**src/rtl/id_ex_stage.sv**
```systemverilog
// ID/EX pipeline boundary: registers decoded operands/control into EX and owns the stage interlock.
// Optional performance counters are present when ID_EX_PERF_CNT_EN is defined.
module id_ex_stage #(
   parameter int DATA_WIDTH = 64,
   parameter int CTRL_WIDTH = 16,
   parameter int MULTI_LAT  = 4
) (
   input  logic                  clk,
   input  logic                  reset,
   input  logic                  id_valid,
   input  logic [4:0]            id_rA_address,
   input  logic [4:0]            id_rB_address,
   input  logic [4:0]            id_rD_address,
   input  logic                  id_use_rA,
   input  logic                  id_use_rB,
   input  logic [DATA_WIDTH-1:0] id_rA_data,
   input  logic [DATA_WIDTH-1:0] id_rB_data,
   input  logic [CTRL_WIDTH-1:0] id_ctrl,
   input  logic                  id_is_load,
   input  logic                  id_is_multi,
   input  logic                  flush,
   input  logic                  mem_stall,
   output logic                  ex_valid,
   output logic [4:0]            ex_rA_address,
   output logic [4:0]            ex_rB_address,
   output logic [4:0]            ex_rD_address,
   output logic [DATA_WIDTH-1:0] ex_rA_data,
   output logic [DATA_WIDTH-1:0] ex_rB_data,
   output logic [CTRL_WIDTH-1:0] ex_ctrl,
   output logic                  ex_is_load,
   output logic                  ex_is_multi,
   output logic                  stall_id,
`ifdef ID_EX_PERF_CNT_EN
   output logic [31:0]           stall_cycles,
   output logic [31:0]           bubble_count,
`endif
   output logic                  ex_busy
);

   typedef enum logic [0:0] {RUN = 1'b0, MULTI = 1'b1} state_t;

   localparam logic       MULTI_EN  = (MULTI_LAT > 1);
   localparam logic [3:0] HOLD_INIT = 4'(MULTI_LAT - 1);

   state_t                state_r;
   state_t                state_nxt_s;
   logic [3:0]            cnt_r;
   logic [3:0]            cnt_nxt_s;
   logic                  busy_r;
   logic                  hazard_s;
   logic                  stall_s;
   logic                  update_s;
   logic                  take_s;
   logic                  bubble_evt_s;

   logic                  ex_valid_r;
   logic [4:0]            ex_rA_address_r;
   logic [4:0]            ex_rB_address_r;
   logic [4:0]            ex_rD_address_r;
   logic [DATA_WIDTH-1:0] ex_rA_data_r;
   logic [DATA_WIDTH-1:0] ex_rB_data_r;
   logic [CTRL_WIDTH-1:0] ex_ctrl_r;
   logic                  ex_is_load_r;
   logic                  ex_is_multi_r;

   // Load-use hazard: ID reads the register the load in EX is about to write (r0 included).
   always_comb begin
      hazard_s = ex_valid_r & ex_is_load_r & id_valid &
                 ((id_use_rA & (id_rA_address == ex_rD_address_r)) |
                  (id_use_rB & (id_rB_address == ex_rD_address_r)));
   end

   // Interlock next-state logic: mem_stall > multi-cycle hold > flush > load-use > capture.
   always_comb begin
      state_nxt_s  = state_r;
      cnt_nxt_s    = cnt_r;
      stall_s      = 1'b0;
      update_s     = 1'b0;
      take_s       = 1'b0;
      bubble_evt_s = 1'b0;
      if (mem_stall) begin
         stall_s = 1'b1;
      end else begin
         case (state_r)
            MULTI: begin
               stall_s = 1'b1;
               if (cnt_r > 4'd1) begin
                  cnt_nxt_s = cnt_r - 4'd1;
               end else begin
                  cnt_nxt_s   = 4'd0;
                  state_nxt_s = RUN;
               end
            end
            RUN: begin
               update_s = 1'b1;
               if (flush) begin
                  bubble_evt_s = 1'b1;
               end else if (hazard_s) begin
                  bubble_evt_s = 1'b1;
                  stall_s      = 1'b1;
               end else begin
                  take_s = id_valid;
                  if (id_valid & id_is_multi & MULTI_EN) begin
                     state_nxt_s = MULTI;
                     cnt_nxt_s   = HOLD_INIT;
                  end else begin
                     cnt_nxt_s = 4'd0;
                  end
               end
            end
            default: begin
               state_nxt_s = RUN;
               cnt_nxt_s   = 4'd0;
            end
         endcase
      end
   end

   // State, hold counter and EX pipeline registers; a non-taken update loads a bubble.
   always_ff @(posedge clk) begin
      if (reset) begin
         state_r         <= RUN;
         cnt_r           <= 4'd0;
         busy_r          <= 1'b0;
         ex_valid_r      <= 1'b0;
         ex_rA_address_r <= 5'd0;
         ex_rB_address_r <= 5'd0;
         ex_rD_address_r <= 5'd0;
         ex_rA_data_r    <= {DATA_WIDTH{1'b0}};
         ex_rB_data_r    <= {DATA_WIDTH{1'b0}};
         ex_ctrl_r       <= {CTRL_WIDTH{1'b0}};
         ex_is_load_r    <= 1'b0;
         ex_is_multi_r   <= 1'b0;
      end else begin
         state_r <= state_nxt_s;
         cnt_r   <= cnt_nxt_s;
         busy_r  <= (state_nxt_s == MULTI);
         if (update_s) begin
            if (take_s) begin
               ex_valid_r      <= 1'b1;
               ex_rA_address_r <= id_rA_address;
               ex_rB_address_r <= id_rB_address;
               ex_rD_address_r <= id_rD_address;
               ex_rA_data_r    <= id_rA_data;
               ex_rB_data_r    <= id_rB_data;
               ex_ctrl_r       <= id_ctrl;
               ex_is_load_r    <= id_is_load;
               ex_is_multi_r   <= id_is_multi;
            end else begin
               ex_valid_r      <= 1'b0;
               ex_rA_address_r <= 5'd0;
               ex_rB_address_r <= 5'd0;
               ex_rD_address_r <= 5'd0;
               ex_rA_data_r    <= {DATA_WIDTH{1'b0}};
               ex_rB_data_r    <= {DATA_WIDTH{1'b0}};
               ex_ctrl_r       <= {CTRL_WIDTH{1'b0}};
               ex_is_load_r    <= 1'b0;
               ex_is_multi_r   <= 1'b0;
            end
         end
      end
   end

`ifdef ID_EX_PERF_CNT_EN
   logic [31:0] stall_cycles_r;
   logic [31:0] bubble_count_r;

   // Free-running event counters, wrapping modulo 2^32.
   always_ff @(posedge clk) begin
      if (reset) begin
         stall_cycles_r <= 32'd0;
         bubble_count_r <= 32'd0;
      end else begin
         stall_cycles_r <= stall_cycles_r + {31'd0, stall_s};
         bubble_count_r <= bubble_count_r + {31'd0, bubble_evt_s};
      end
   end

   assign stall_cycles = stall_cycles_r;
   assign bubble_count = bubble_count_r;
`endif

   assign stall_id      = stall_s;
   assign ex_busy       = busy_r;
   assign ex_valid      = ex_valid_r;
   assign ex_rA_address = ex_rA_address_r;
   assign ex_rB_address = ex_rB_address_r;
   assign ex_rD_address = ex_rD_address_r;
   assign ex_rA_data    = ex_rA_data_r;
   assign ex_rB_data    = ex_rB_data_r;
   assign ex_ctrl       = ex_ctrl_r;
   assign ex_is_load    = ex_is_load_r;
   assign ex_is_multi   = ex_is_multi_r;

endmodule
```
**config.mk**
```make
export PLATFORM = ihp-sg13g2
export DESIGN_NAME = id_ex_stage
export DESIGN_NICKNAME = d
export VERILOG_FILES = /design/src/rtl/id_ex_stage.sv
export SDC_FILE = /design/constraint.sdc
export NUM_CORES = 1
export LEC_CHECK = 0
export ABC_AREA = 1
export BUFFER_PORTS_ARGS = -buffer_cell sg13g2_buf_1
export CORE_ASPECT_RATIO = 1.1
export CORE_MARGIN = 20
export CORE_UTILIZATION = 50
export CTS_CLUSTER_SIZE = 5
export DETAILED_ROUTE_END_ITERATION = 10
export GPL_TIMING_DRIVEN = 1
export PLACE_DENSITY_LB_ADDON = 0.25
export SLEW_MARGIN = 20
export SYNTH_ARGS = -nofsm -noshare
export SYNTH_HDL_FRONTEND = slang
export SYNTH_SLANG_ARGS = --single-unit
```
**constraint.sdc**
```tcl
create_clock -name clk -period 1.5 [get_ports clk]
set_input_delay 0.075 -clock clk [delete_from_list [all_inputs] [get_ports clk]]
set_output_delay 0.075 -clock clk [all_outputs]
set_load 0.05 [all_outputs]
```
Yosys cells after proc, flatten, opt, wreduce, memory -nomap -nowiden

Cells that the tools add are included.
W data, S select, Z words.

Memory bits (writable): 0
Word-level logic and storage cells: 56
Register bits: 167
Bits in latches: 0
Input bits: 168
Memory bits (read-only): 0
Memories kept: 0
Output and inout bits: 164

Reduce and logical (&&, ||, !) cells: 1
Order comparisons: 1
Muxes and demuxes: 29
Add/sub/neg operators: 1
$mul: 0
Bitwise gates (word level): 9
Div/mod/pow operators: 0
Equality and inequality tests: 4
Shift operators: 0

Operator list:

| kind                  | count |
|---|---|
| $mux W64              | 2 |
| $mux W1               | 16 |
| $mux W16              | 1 |
| $mux W5               | 3 |
| $mux W4               | 3 |
| $eq A5 B5 Y1          | 2 |
| $pmux W4 S2           | 1 |
| $and A1 B1 Y1         | 6 |
| $gt A4 B1 Y1 const B  | 1 |
| $ne A2 B2 Y1 const B  | 2 |
| $pmux W1 S2           | 2 |
| $sub A4 B1 Y4 const B | 1 |
| $reduce_and A3 Y1     | 1 |
| $mux W2               | 1 |
| $not A1 Y1            | 2 |
| $or A1 B1 Y1          | 1 |

Longest topological paths before layout

Gate-level depths: netlist (run 1).

Depth after elaboration: 9
Gate-level depth with buffers: 13
Gate-level depth less buffers: 13

Least setup slack after synthesis (run 1)

OpenSTA, ideal clock, no wires.

Kind: reg-to-reg
From: register ex_rD_address_r[0], in the netlist ex_rD_address[0]
To: register ex_rA_data_r[11], in the netlist ex_rA_data[11]
Buffers on the path: 3
Stages on the path, launching flop included: 12
Path slack: 0.174 ns
Arrival time: 1.199 ns
Cell sequence: dfrbpq_1 > xor2_1 > nor2_1 > nand3_1 > nand2_2 > nand2_2 > nand3_1 > buf_8 > buf_16 > buf_8 > nand2b_1 > a21oi_2

Longest elaborated chain between the ends: 9
Elaborated cells on any way between the ends: 11
Those cells by class: eq/ne (2); mux (5); bitwise (4)

RTL lines:

| what                             | RTL line | source |
|---|---|---|
| start, declared                  | 59       | `logic [4:0] ex_rD_address_r;` |
| start signal, assigned           | 143      | `ex_rD_address_r <= id_rD_address;` |
| $eq A5 B5 Y1 (on tied branches)  | 69, 70   |  |
| $and A1 B1 Y1 (on tied branches) | 69, 70   |  |
| $or A1 B1 Y1 (*)                 | 69       | `((id_use_rA & (id_rA_address == ex_rD_address_r)) \|` |
| $and A1 B1 Y1 (*)                | 68       | `hazard_s = ex_valid_r & ex_is_load_r & id_valid &` |
| $mux W1 (*)                      | 98       | `end else if (hazard_s) begin` |
| $mux W1 (*)                      | 96       | `if (flush) begin` |
| $mux W1 (*)                      | 84       | `case (state_r)` |
| $mux W1 (*)                      | 81       | `if (mem_stall) begin` |
| $mux W64 (*)                     | 139      | `if (take_s) begin` |
| end signal, assigned             | 129      | `ex_rA_data_r <= {DATA_WIDTH{1'b0}};` |
| end signal, assigned             | 144      | `ex_rA_data_r <= id_rA_data;` |
| end signal, assigned             | 154      | `ex_rA_data_r <= {DATA_WIDTH{1'b0}};` |
| end, declared                    | 60       | `logic [DATA_WIDTH-1:0] ex_rA_data_r;` |

Mark *: on every way between the ends. The rest lies on a longest branch, timed or not.
A chain may end at the register's enable or synchronous reset.

Worst setup path in the final report (run 1)

From: register ex_rD_address_r[1], in the netlist ex_rD_address[1]
To: register ex_rB_data_r[6], in the netlist ex_rB_data[6]

Longest elaborated chain between the ends: 9
Elaborated cells on any way between the ends: 11
Those cells by class: eq/ne (2); mux (5); bitwise (4)

RTL lines:

| what                             | RTL line | source |
|---|---|---|
| $eq A5 B5 Y1 (on tied branches)  | 69, 70   |  |
| $and A1 B1 Y1 (on tied branches) | 69, 70   |  |
| $or A1 B1 Y1 (*)                 | 69       |  |
| $and A1 B1 Y1 (*)                | 68       |  |
| $mux W1 (*)                      | 98       |  |
| $mux W1 (*)                      | 96       |  |
| $mux W1 (*)                      | 84       |  |
| $mux W1 (*)                      | 81       |  |
| $mux W64 (*)                     | 139      |  |
| end signal, assigned             | 130      | `ex_rB_data_r <= {DATA_WIDTH{1'b0}};` |
| end signal, assigned             | 145      | `ex_rB_data_r <= id_rB_data;` |
| end signal, assigned             | 155      | `ex_rB_data_r <= {DATA_WIDTH{1'b0}};` |
| end, declared                    | 61       | `logic [DATA_WIDTH-1:0] ex_rB_data_r;` |

Marks and branches as above.

==> results of run 1 <==
==> report_power, final <==
| group | switching, mW | internal [mW] | total, mW |
|---|---|---|---|
| sequential | 0.0439 | 6.17 | 6.21 |
| clock | 1.50 | 3.18 | 4.67 |
| combinational | 0.579 | 0.470 | 1.05 |
==> routing by layer <==
| metal | vias up | global-route usage (%) |
|---|---|---|
| Metal1 | 4010 | - |
| Metal2 | 3876 | 36.23 |
| Metal3 | 384 | 18.73 |
| Metal4 | 3 | 0.6197 |
| Metal5 | - | 0 |
==> Yosys cell counts (all sizes together) <==
| cell type | count | area share, % |
|---|---|---|
| dfrbpq | 167 | 59 |
| xor2 | 4 | 0.42 |
| nand2 | 190 | 10 |
| tiehi | 1 | 0.052 |
| xnor2 | 2 | 0.21 |
| nor2b | 2 | 0.13 |
| a21oi | 168 | 12 |
| nand2b | 162 | 11 |
| inv | 18 | 0.73 |
| nor3 | 2 | 0.13 |
| o21ai | 1 | 0.065 |
| buf | 55 | 5.4 |
| and3 | 1 | 0.091 |
| or2 | 1 | 0.065 |
| nor2 | 15 | 0.81 |
| nand3 | 6 | 0.39 |
==> kinds of logic (layout without fill, tap and decap cells) <==
| group | Yosys count | count (layout) | share of synthesized area [%] |
|---|---|---|---|
| AOI/OAI and AO/OA | 169 | 169 | 12.19 |
| DFF | 167 | 167 | 58.80 |
| xor gates and xnor gates | 6 | 6 | 0.6259 |
| other | 1 | 167 | 0.05216 |
| and+or+nand+nor | 379 | 379 | 22.19 |
| buffers and inverters | 73 | 656 | 6.142 |
==> area by class of cell <==
| type | count | area share (%) |
|---|---|---|
| Clock inverter | 7 | 0.1755 |
| Sequential cell | 167 | 37.71 |
| Clock buffer | 49 | 6.926 |
| Timing Repair Buffer | 582 | 26.68 |
| Inverter | 18 | 0.4679 |
| Tie cell | 167 | 5.581 |
| Multi-Input combinational cell | 554 | 22.46 |
==> flip-flops by register name (all words and copies together), names as in the netlist <==
| signal | count |
|---|---|
| ex_busy | 1 |
| ex_rD_address | 5 |
| ex_is_multi | 1 |
| ex_rA_address | 5 |
| ex_rB_data | 64 |
| ex_valid | 1 |
| ex_rB_address | 5 |
| ex_rA_data | 64 |
| ex_ctrl | 16 |
| ex_is_load | 1 |
| cnt_r | 4 |
==> metrics by stage <==
stage / power [mW] / instances / util [%] / hold slack, ns / area, um^2
floorplan: 6.747 / 961 / - / 0.1849 / 15120
global placement: 6.974 / 1325 / 64.64 / 0.2454 / 17470
detailed placement: 6.985 / 1325 / 64.64 / 0.2498 / 17470
CTS: 11.87 / 1544 / 80.20 / 0.06894 / 21670
global route: 12.24 / 1544 / 80.36 / 0.09840 / 21720
finish: 11.94 / 1544 / 80.36 / 0.09091 / 21720
==> critical path: stages (launching register included) <==
cell	delay, ns
dfrbpq_2	0.21
xor2_1	0.13
nor2_1	0.06
nand3_1	0.05
nand2_2	0.05
nand2_2	0.04
nand3_1	0.15
buf_8	0.14
buf_2	0.10
buf_2	0.11
nand2b_1	0.10
a21oi_1	0.11
==> path summary, 6_finish.rpt <==
| kind | to | slack (ns) | depth (start not counted) |
|---|---|---|---|
| min reg2reg | cnt_r[3] | 0.29 | 2 |
| max | ex_rB_data[6] | 0.09 | 11 |
| max reg2reg | ex_rB_data[6] | 0.09 | 11 |
| min | cnt_r[0] | 0.09 | 6 |
==> what timing repair did <==
action                                  in CTS  in global routing
endpoints found under the setup margin       1                 73
pin swaps                                    0                  2
endpoints found under the hold margin      162                  0
hold buffers                               163                  0
cloned                                       0                  0
resized for setup                            1                 15
==> results.json, run 1 <==
{
  "outcome": "finished, violations left",
  "failed_checks": "fanout limit",
  "rows": 45,
  "wl_metal2_mm": 23.30,
  "cp-start-kind": "flip-flop",
  "period_share_pct": 93.79,
  "grt.overflow.total": 0,
  "startpoint": "ex_rD_address[1]",
  "cts_root_buf": "buf_8",
  "synth-seq-cells": 167,
  "avgViaCountPerCell": 5.358,
  "cts_tree": "done",
  "post-cts-setup-buffers": 0,
  "slew_headroom_pct": 88.86,
  "drive_gt1_share_pct": 7.060,
  "worst_pin_slew_ns": 0.2794,
  "nets": 1707,
  "die_w_um": 199.1,
  "seqCellArea_um2": 8190,
  "area_delta_synth_final_pct": 56.07,
  "drv_cap": 0,
  "diodes": 0,
  "grt_max_degree": 17,
  "hold_class": "in2reg",
  "drv_slew": 0,
  "drc": 0,
  "drt_pass1_iterations": 4,
  "fp.dieArea_um2": 42790,
  "h-tree-depth": 5,
  "num_vias": 8273,
  "final_common_cell": "buf_1",
  "finalSetupViolCount": 0,
  "hold_violations": 0,
  "pre_cts_slack_ns": 0.1079,
  "clockBufferDepth": 3,
  "metal3_length_mm": 17.94,
  "numCtsBuffers": 49,
  "start_util_pct": 51.49,
  "fin_ws_ns": 0.09312,
  "drtAntennaViolNets": 0,
  "yosysSeqAreaShare_pct": 58.80,
  "final_cell_mix": "402 x buf_1, 186 x nand2_1, 167 x tiehi, 163 x dlygate4sd3_1",
  "p_leak_nw": 537.0,
  "path_max_fanout": 8,
  "avgSynthCellArea_um2": 17.50,
  "drv_fanout": 1,
  "crit_type": "reg2reg",
  "arrival_ns": 1.63,
  "wire_per_inst_um": 28.25,
  "top_layer_used": "Metal5",
  "port_buffers": 331,
  "route.metal4.wl_mm": 2.378,
  "cts.sinks": 167,
  "io_pins": 332,
  "fin_crit_ns": 1.407,
  "grt_pass1_wl_mm": 63.91,
  "synth.distinct_cells": 24,
  "pwr_density_cell_nw_per_um2": 549.7,
  "min-delay-start": "id_valid",
  "rsz0062_at_grt": "true",
  "die_h_um": 215.0,
  "grt_pass1_vias": 8308,
  "cp-end-kind": "flip-flop",
  "grtUsageTotal_pct": 13.36,
  "drtIter0Drc": 564,
  "clk_latency_ns": 0.37,
  "antenna_found_initial": 0,
  "netlist_area_um2": 13910,
  "fin_setup_tns_ns": 0,
  "r2r-start": "ex_rD_address[1]",
  "syn_inst": 795,
  "place_congestion": 0.6080,
  "cts.clk_slew.worst_paths_ns": 0.03,
  "worstPathRequired_ns": 1.72,
  "clock_skew_ns": 0.008365,
  "clock.fmax_mhz": 710.8,
  "dp_hpwl_mm": 27.59,
  "ir_worst_vdd_v": 0.007889,
  "ys_warn_count": 1,
  "routed_wl_mm": 43.62,
  "nWellTaps": 0,
  "fillCellCount": 933,
  "multi_input_area_um2": 4877,
  "core_um2": 27030
}
(Power assumes the default switching activity.)
==> inputs of run 2 (changes only) <==
--- a/config.mk
+++ b/config.mk
@@ -9,7 +9,7 @@
 export BUFFER_PORTS_ARGS = -buffer_cell sg13g2_buf_1
 export CORE_ASPECT_RATIO = 1.1
 export CORE_MARGIN = 20
-export CORE_UTILIZATION = 50
+export CORE_UTILIZATION = 30
 export CTS_CLUSTER_SIZE = 5
 export DETAILED_ROUTE_END_ITERATION = 10
 export GPL_TIMING_DRIVEN = 1
==> run 2 against run 1 <==
Against the previous run:
- total power fell by 0.14%
- highest routed layer unchanged
- non-clock buffer count grew 6
- register-to-register slack better by 0.03 ns
- critical path type is now reg2out
- combinational power is essentially flat
- die area increased by 52%
- sequential cell count stayed put
- wire length shrank 12%
- the run still ends with fanout limit unresolved
- fmax fell by 0.46%
- clock skew rose by 0.0041 ns
- sequential share of layout area fell by 0.15 points
- clock power about the same
- final cell count rose by 0.39%
==> results.json, run 2 (same netlist as run 1, synthesis figures left out) <==
{
  "outcome": "finished, violations left",
  "failed_checks": "fanout limit",
  "drtIter0Drc": 213,
  "antenna_found_initial": 0,
  "crit_type": "reg2out",
  "ff2ff_setup_slack_ns": 0.12,
  "cpMostUsedCell": "nand2_2",
  "cp_num_buf_inv": 2,
  "hold_violations": 0,
  "io_pins": 332,
  "num_vias": 7421,
  "drtAntennaViolNets": 0,
  "path_max_fanout": 5,
  "worst_pin_slew_ns": 0.2632,
  "dpl_cell_area_um2": 17540,
  "cp-start-kind": "flip-flop",
  "avgViaCountPerCell": 4.788,
  "metal3_length_mm": 19.47,
  "dp_cells": 1331,
  "cts_root_buf": "buf_8",
  "grt_max_degree": 17,
  "nWellTaps": 0,
  "h-tree-depth": 5,
  "ir_worst_vdd_v": 0.007315,
  "hold_ws_ns": 0.1157,
  "whs_endpoint": "cnt_r[0]",
  "arrival_ns": 1.34,
  "slew_headroom_pct": 89.50,
  "cts_tree": "done",
  "finalSetupViolCount": 0,
  "port_buffers": 331,
  "drv_slew": 0,
  "drc": 0,
  "clock_skew_ns": 0.01248,
  "reg2reg_depth": 11,
  "rows": 59,
  "grt.overflow.total": 0,
  "fin_crit_ns": 1.413,
  "routed_wl_mm": 38.26,
  "rr_endpoint": "ex_rA_data[52]",
  "fp.dieArea_um2": 65230,
  "diodes": 0,
  "grt_pass1_vias": 8294,
  "grt_pass1_wl_mm": 57.99,
  "drt_pass1_iterations": 4,
  "die_w_um": 245.3,
  "area_delta_synth_final_pct": 56.64,
  "cts.sinks": 167,
  "final_common_cell": "buf_1",
  "pwr_density_cell_nw_per_um2": 546.9,
  "start_util_pct": 30.44,
  "finalNonFillerCells": 1550,
  "clk_latency_ns": 0.37,
  "fin_setup_tns_ns": 0,
  "numCtsBuffers": 49,
  "worstPathRequired_ns": 1.42,
  "clock.fmax_mhz": 707.5,
  "drv_fanout": 1,
  "cpPeakStageDelay_ns": 0.21,
  "drv_cap": 0,
  "min-delay-start": "id_valid",
  "wire_per_inst_um": 24.68,
  "die_h_um": 265.9,
  "cp-end-kind": "output pin",
  "route.metal4.wl_um": 319,
  "cts.clk_slew.worst_paths_ns": 0.03,
  "slowest_stage": "dfrbpq_2",
  "hold_class": "in2reg",
  "drive_gt1_share_pct": 8.000,
  "r2r-start": "ex_rD_address[1]",
  "final_area_um2": 21800,
  "clockBufferDepth": 3,
  "cp_top_family": "simple AND/OR/NAND/NOR gates",
  "core_um2": 45710,
  "nets": 1713,
  "place_congestion": 0.6180,
  "min_path_cells": 6,
  "crit_chain": "inv_2 -> nand2_1 -> nand2_2 -> nor2_2 -> nand3_1 -> nand2_2 -> nand2_2 -> o21ai_1 -> buf_4",
  "grtUsageTotal_pct": 7.752,
  "final_cell_mix": "395 x buf_1, 185 x nand2_1, 167 x tiehi, 163 x dfrbpq_1, 162 x dlygate4sd3_1",
  "dp_hpwl_mm": 29.63,
  "wl_metal2_mm": 18.45,
  "rsz0062_at_grt": "true",
  "period_share_pct": 94.22,
  "p_leak_nw": 1646
}
-- run 2: per-stage QoR --
step | power [mW] | setup WS [ns] | utilization [%]
after global routing | 12.32 | -0.01134 | 47.68
final | 11.92 | 0.08664 | 47.68
after floorplan | 6.747 | 0.1736 | -
after global placement | 7.007 | 0.02644 | 38.38
after CTS | 12.03 | 0.01239 | 47.54
after detailed placement | 7.006 | 0.01994 | 38.38
-- run 2: cell type report --
type | instances | area, um^2
clock buffers | 49 | 1504
clock inverters | 7 | 38.10
fillers | 2657 | 23910
inverters | 18 | 101.6
multi-input cells | 554 | 4884
flip-flops and latches | 167 | 8188
tie cells | 167 | 1212
repair buffers | 588 | 5868
-- run 2: tightest hold or removal path, stage by stage --
cell and delay [ns]:
buf_1 0.08, inv_1 0.06, nor3_1 0.07, a21oi_1 0.05, nand2_1 0.05, nor2b_1 0.07
-- run 2: timing repair --
| item | CTS | global route |
|---|---|---|
| hold buffers | 162 | 0 |
| gates resized for setup | 0 | 23 |
| setup endpoints to repair | 0 | 56 |
| setup buffers | 0 | 1 |
| endpoints found under the hold margin | 162 | 0 |
-- run 2: how the worst max path moves through the flow --
stage                           from        endpoint  slack [ns]  cells after the start
finish              ex_rD_address[3]        stall_id        0.09                      9
global route        ex_rD_address[1]        stall_id       -0.01                      8
CTS                 ex_rD_address[3]        stall_id        0.01                      9
detailed placement  ex_rD_address[3]  ex_rB_data[53]        0.02                     13
global placement    ex_rD_address[3]  ex_rB_data[62]        0.03                     13
floorplan           ex_rD_address[0]  ex_rA_data[11]        0.17                     11
-- run 2: metal layers --
metal | global-route usage [%] | up-vias | part of all wire, %
Metal1 | - | 4013 | -
Metal2 | 17.21 | 3343 | 48
Metal3 | 14.09 | 63 | 51
Metal4 | 0 | 2 | 0.83
Metal5 | 0 | - | 0.039
-- run 2: power by group --
| group | switching [mW] | internal, mW | total [mW] |
|---|---|---|---|
| Clock | 1.51 | 3.18 | 4.69 |
| Combinational | 0.546 | 0.476 | 1.02 |
| Sequential | 0.0392 | 6.17 | 6.21 |
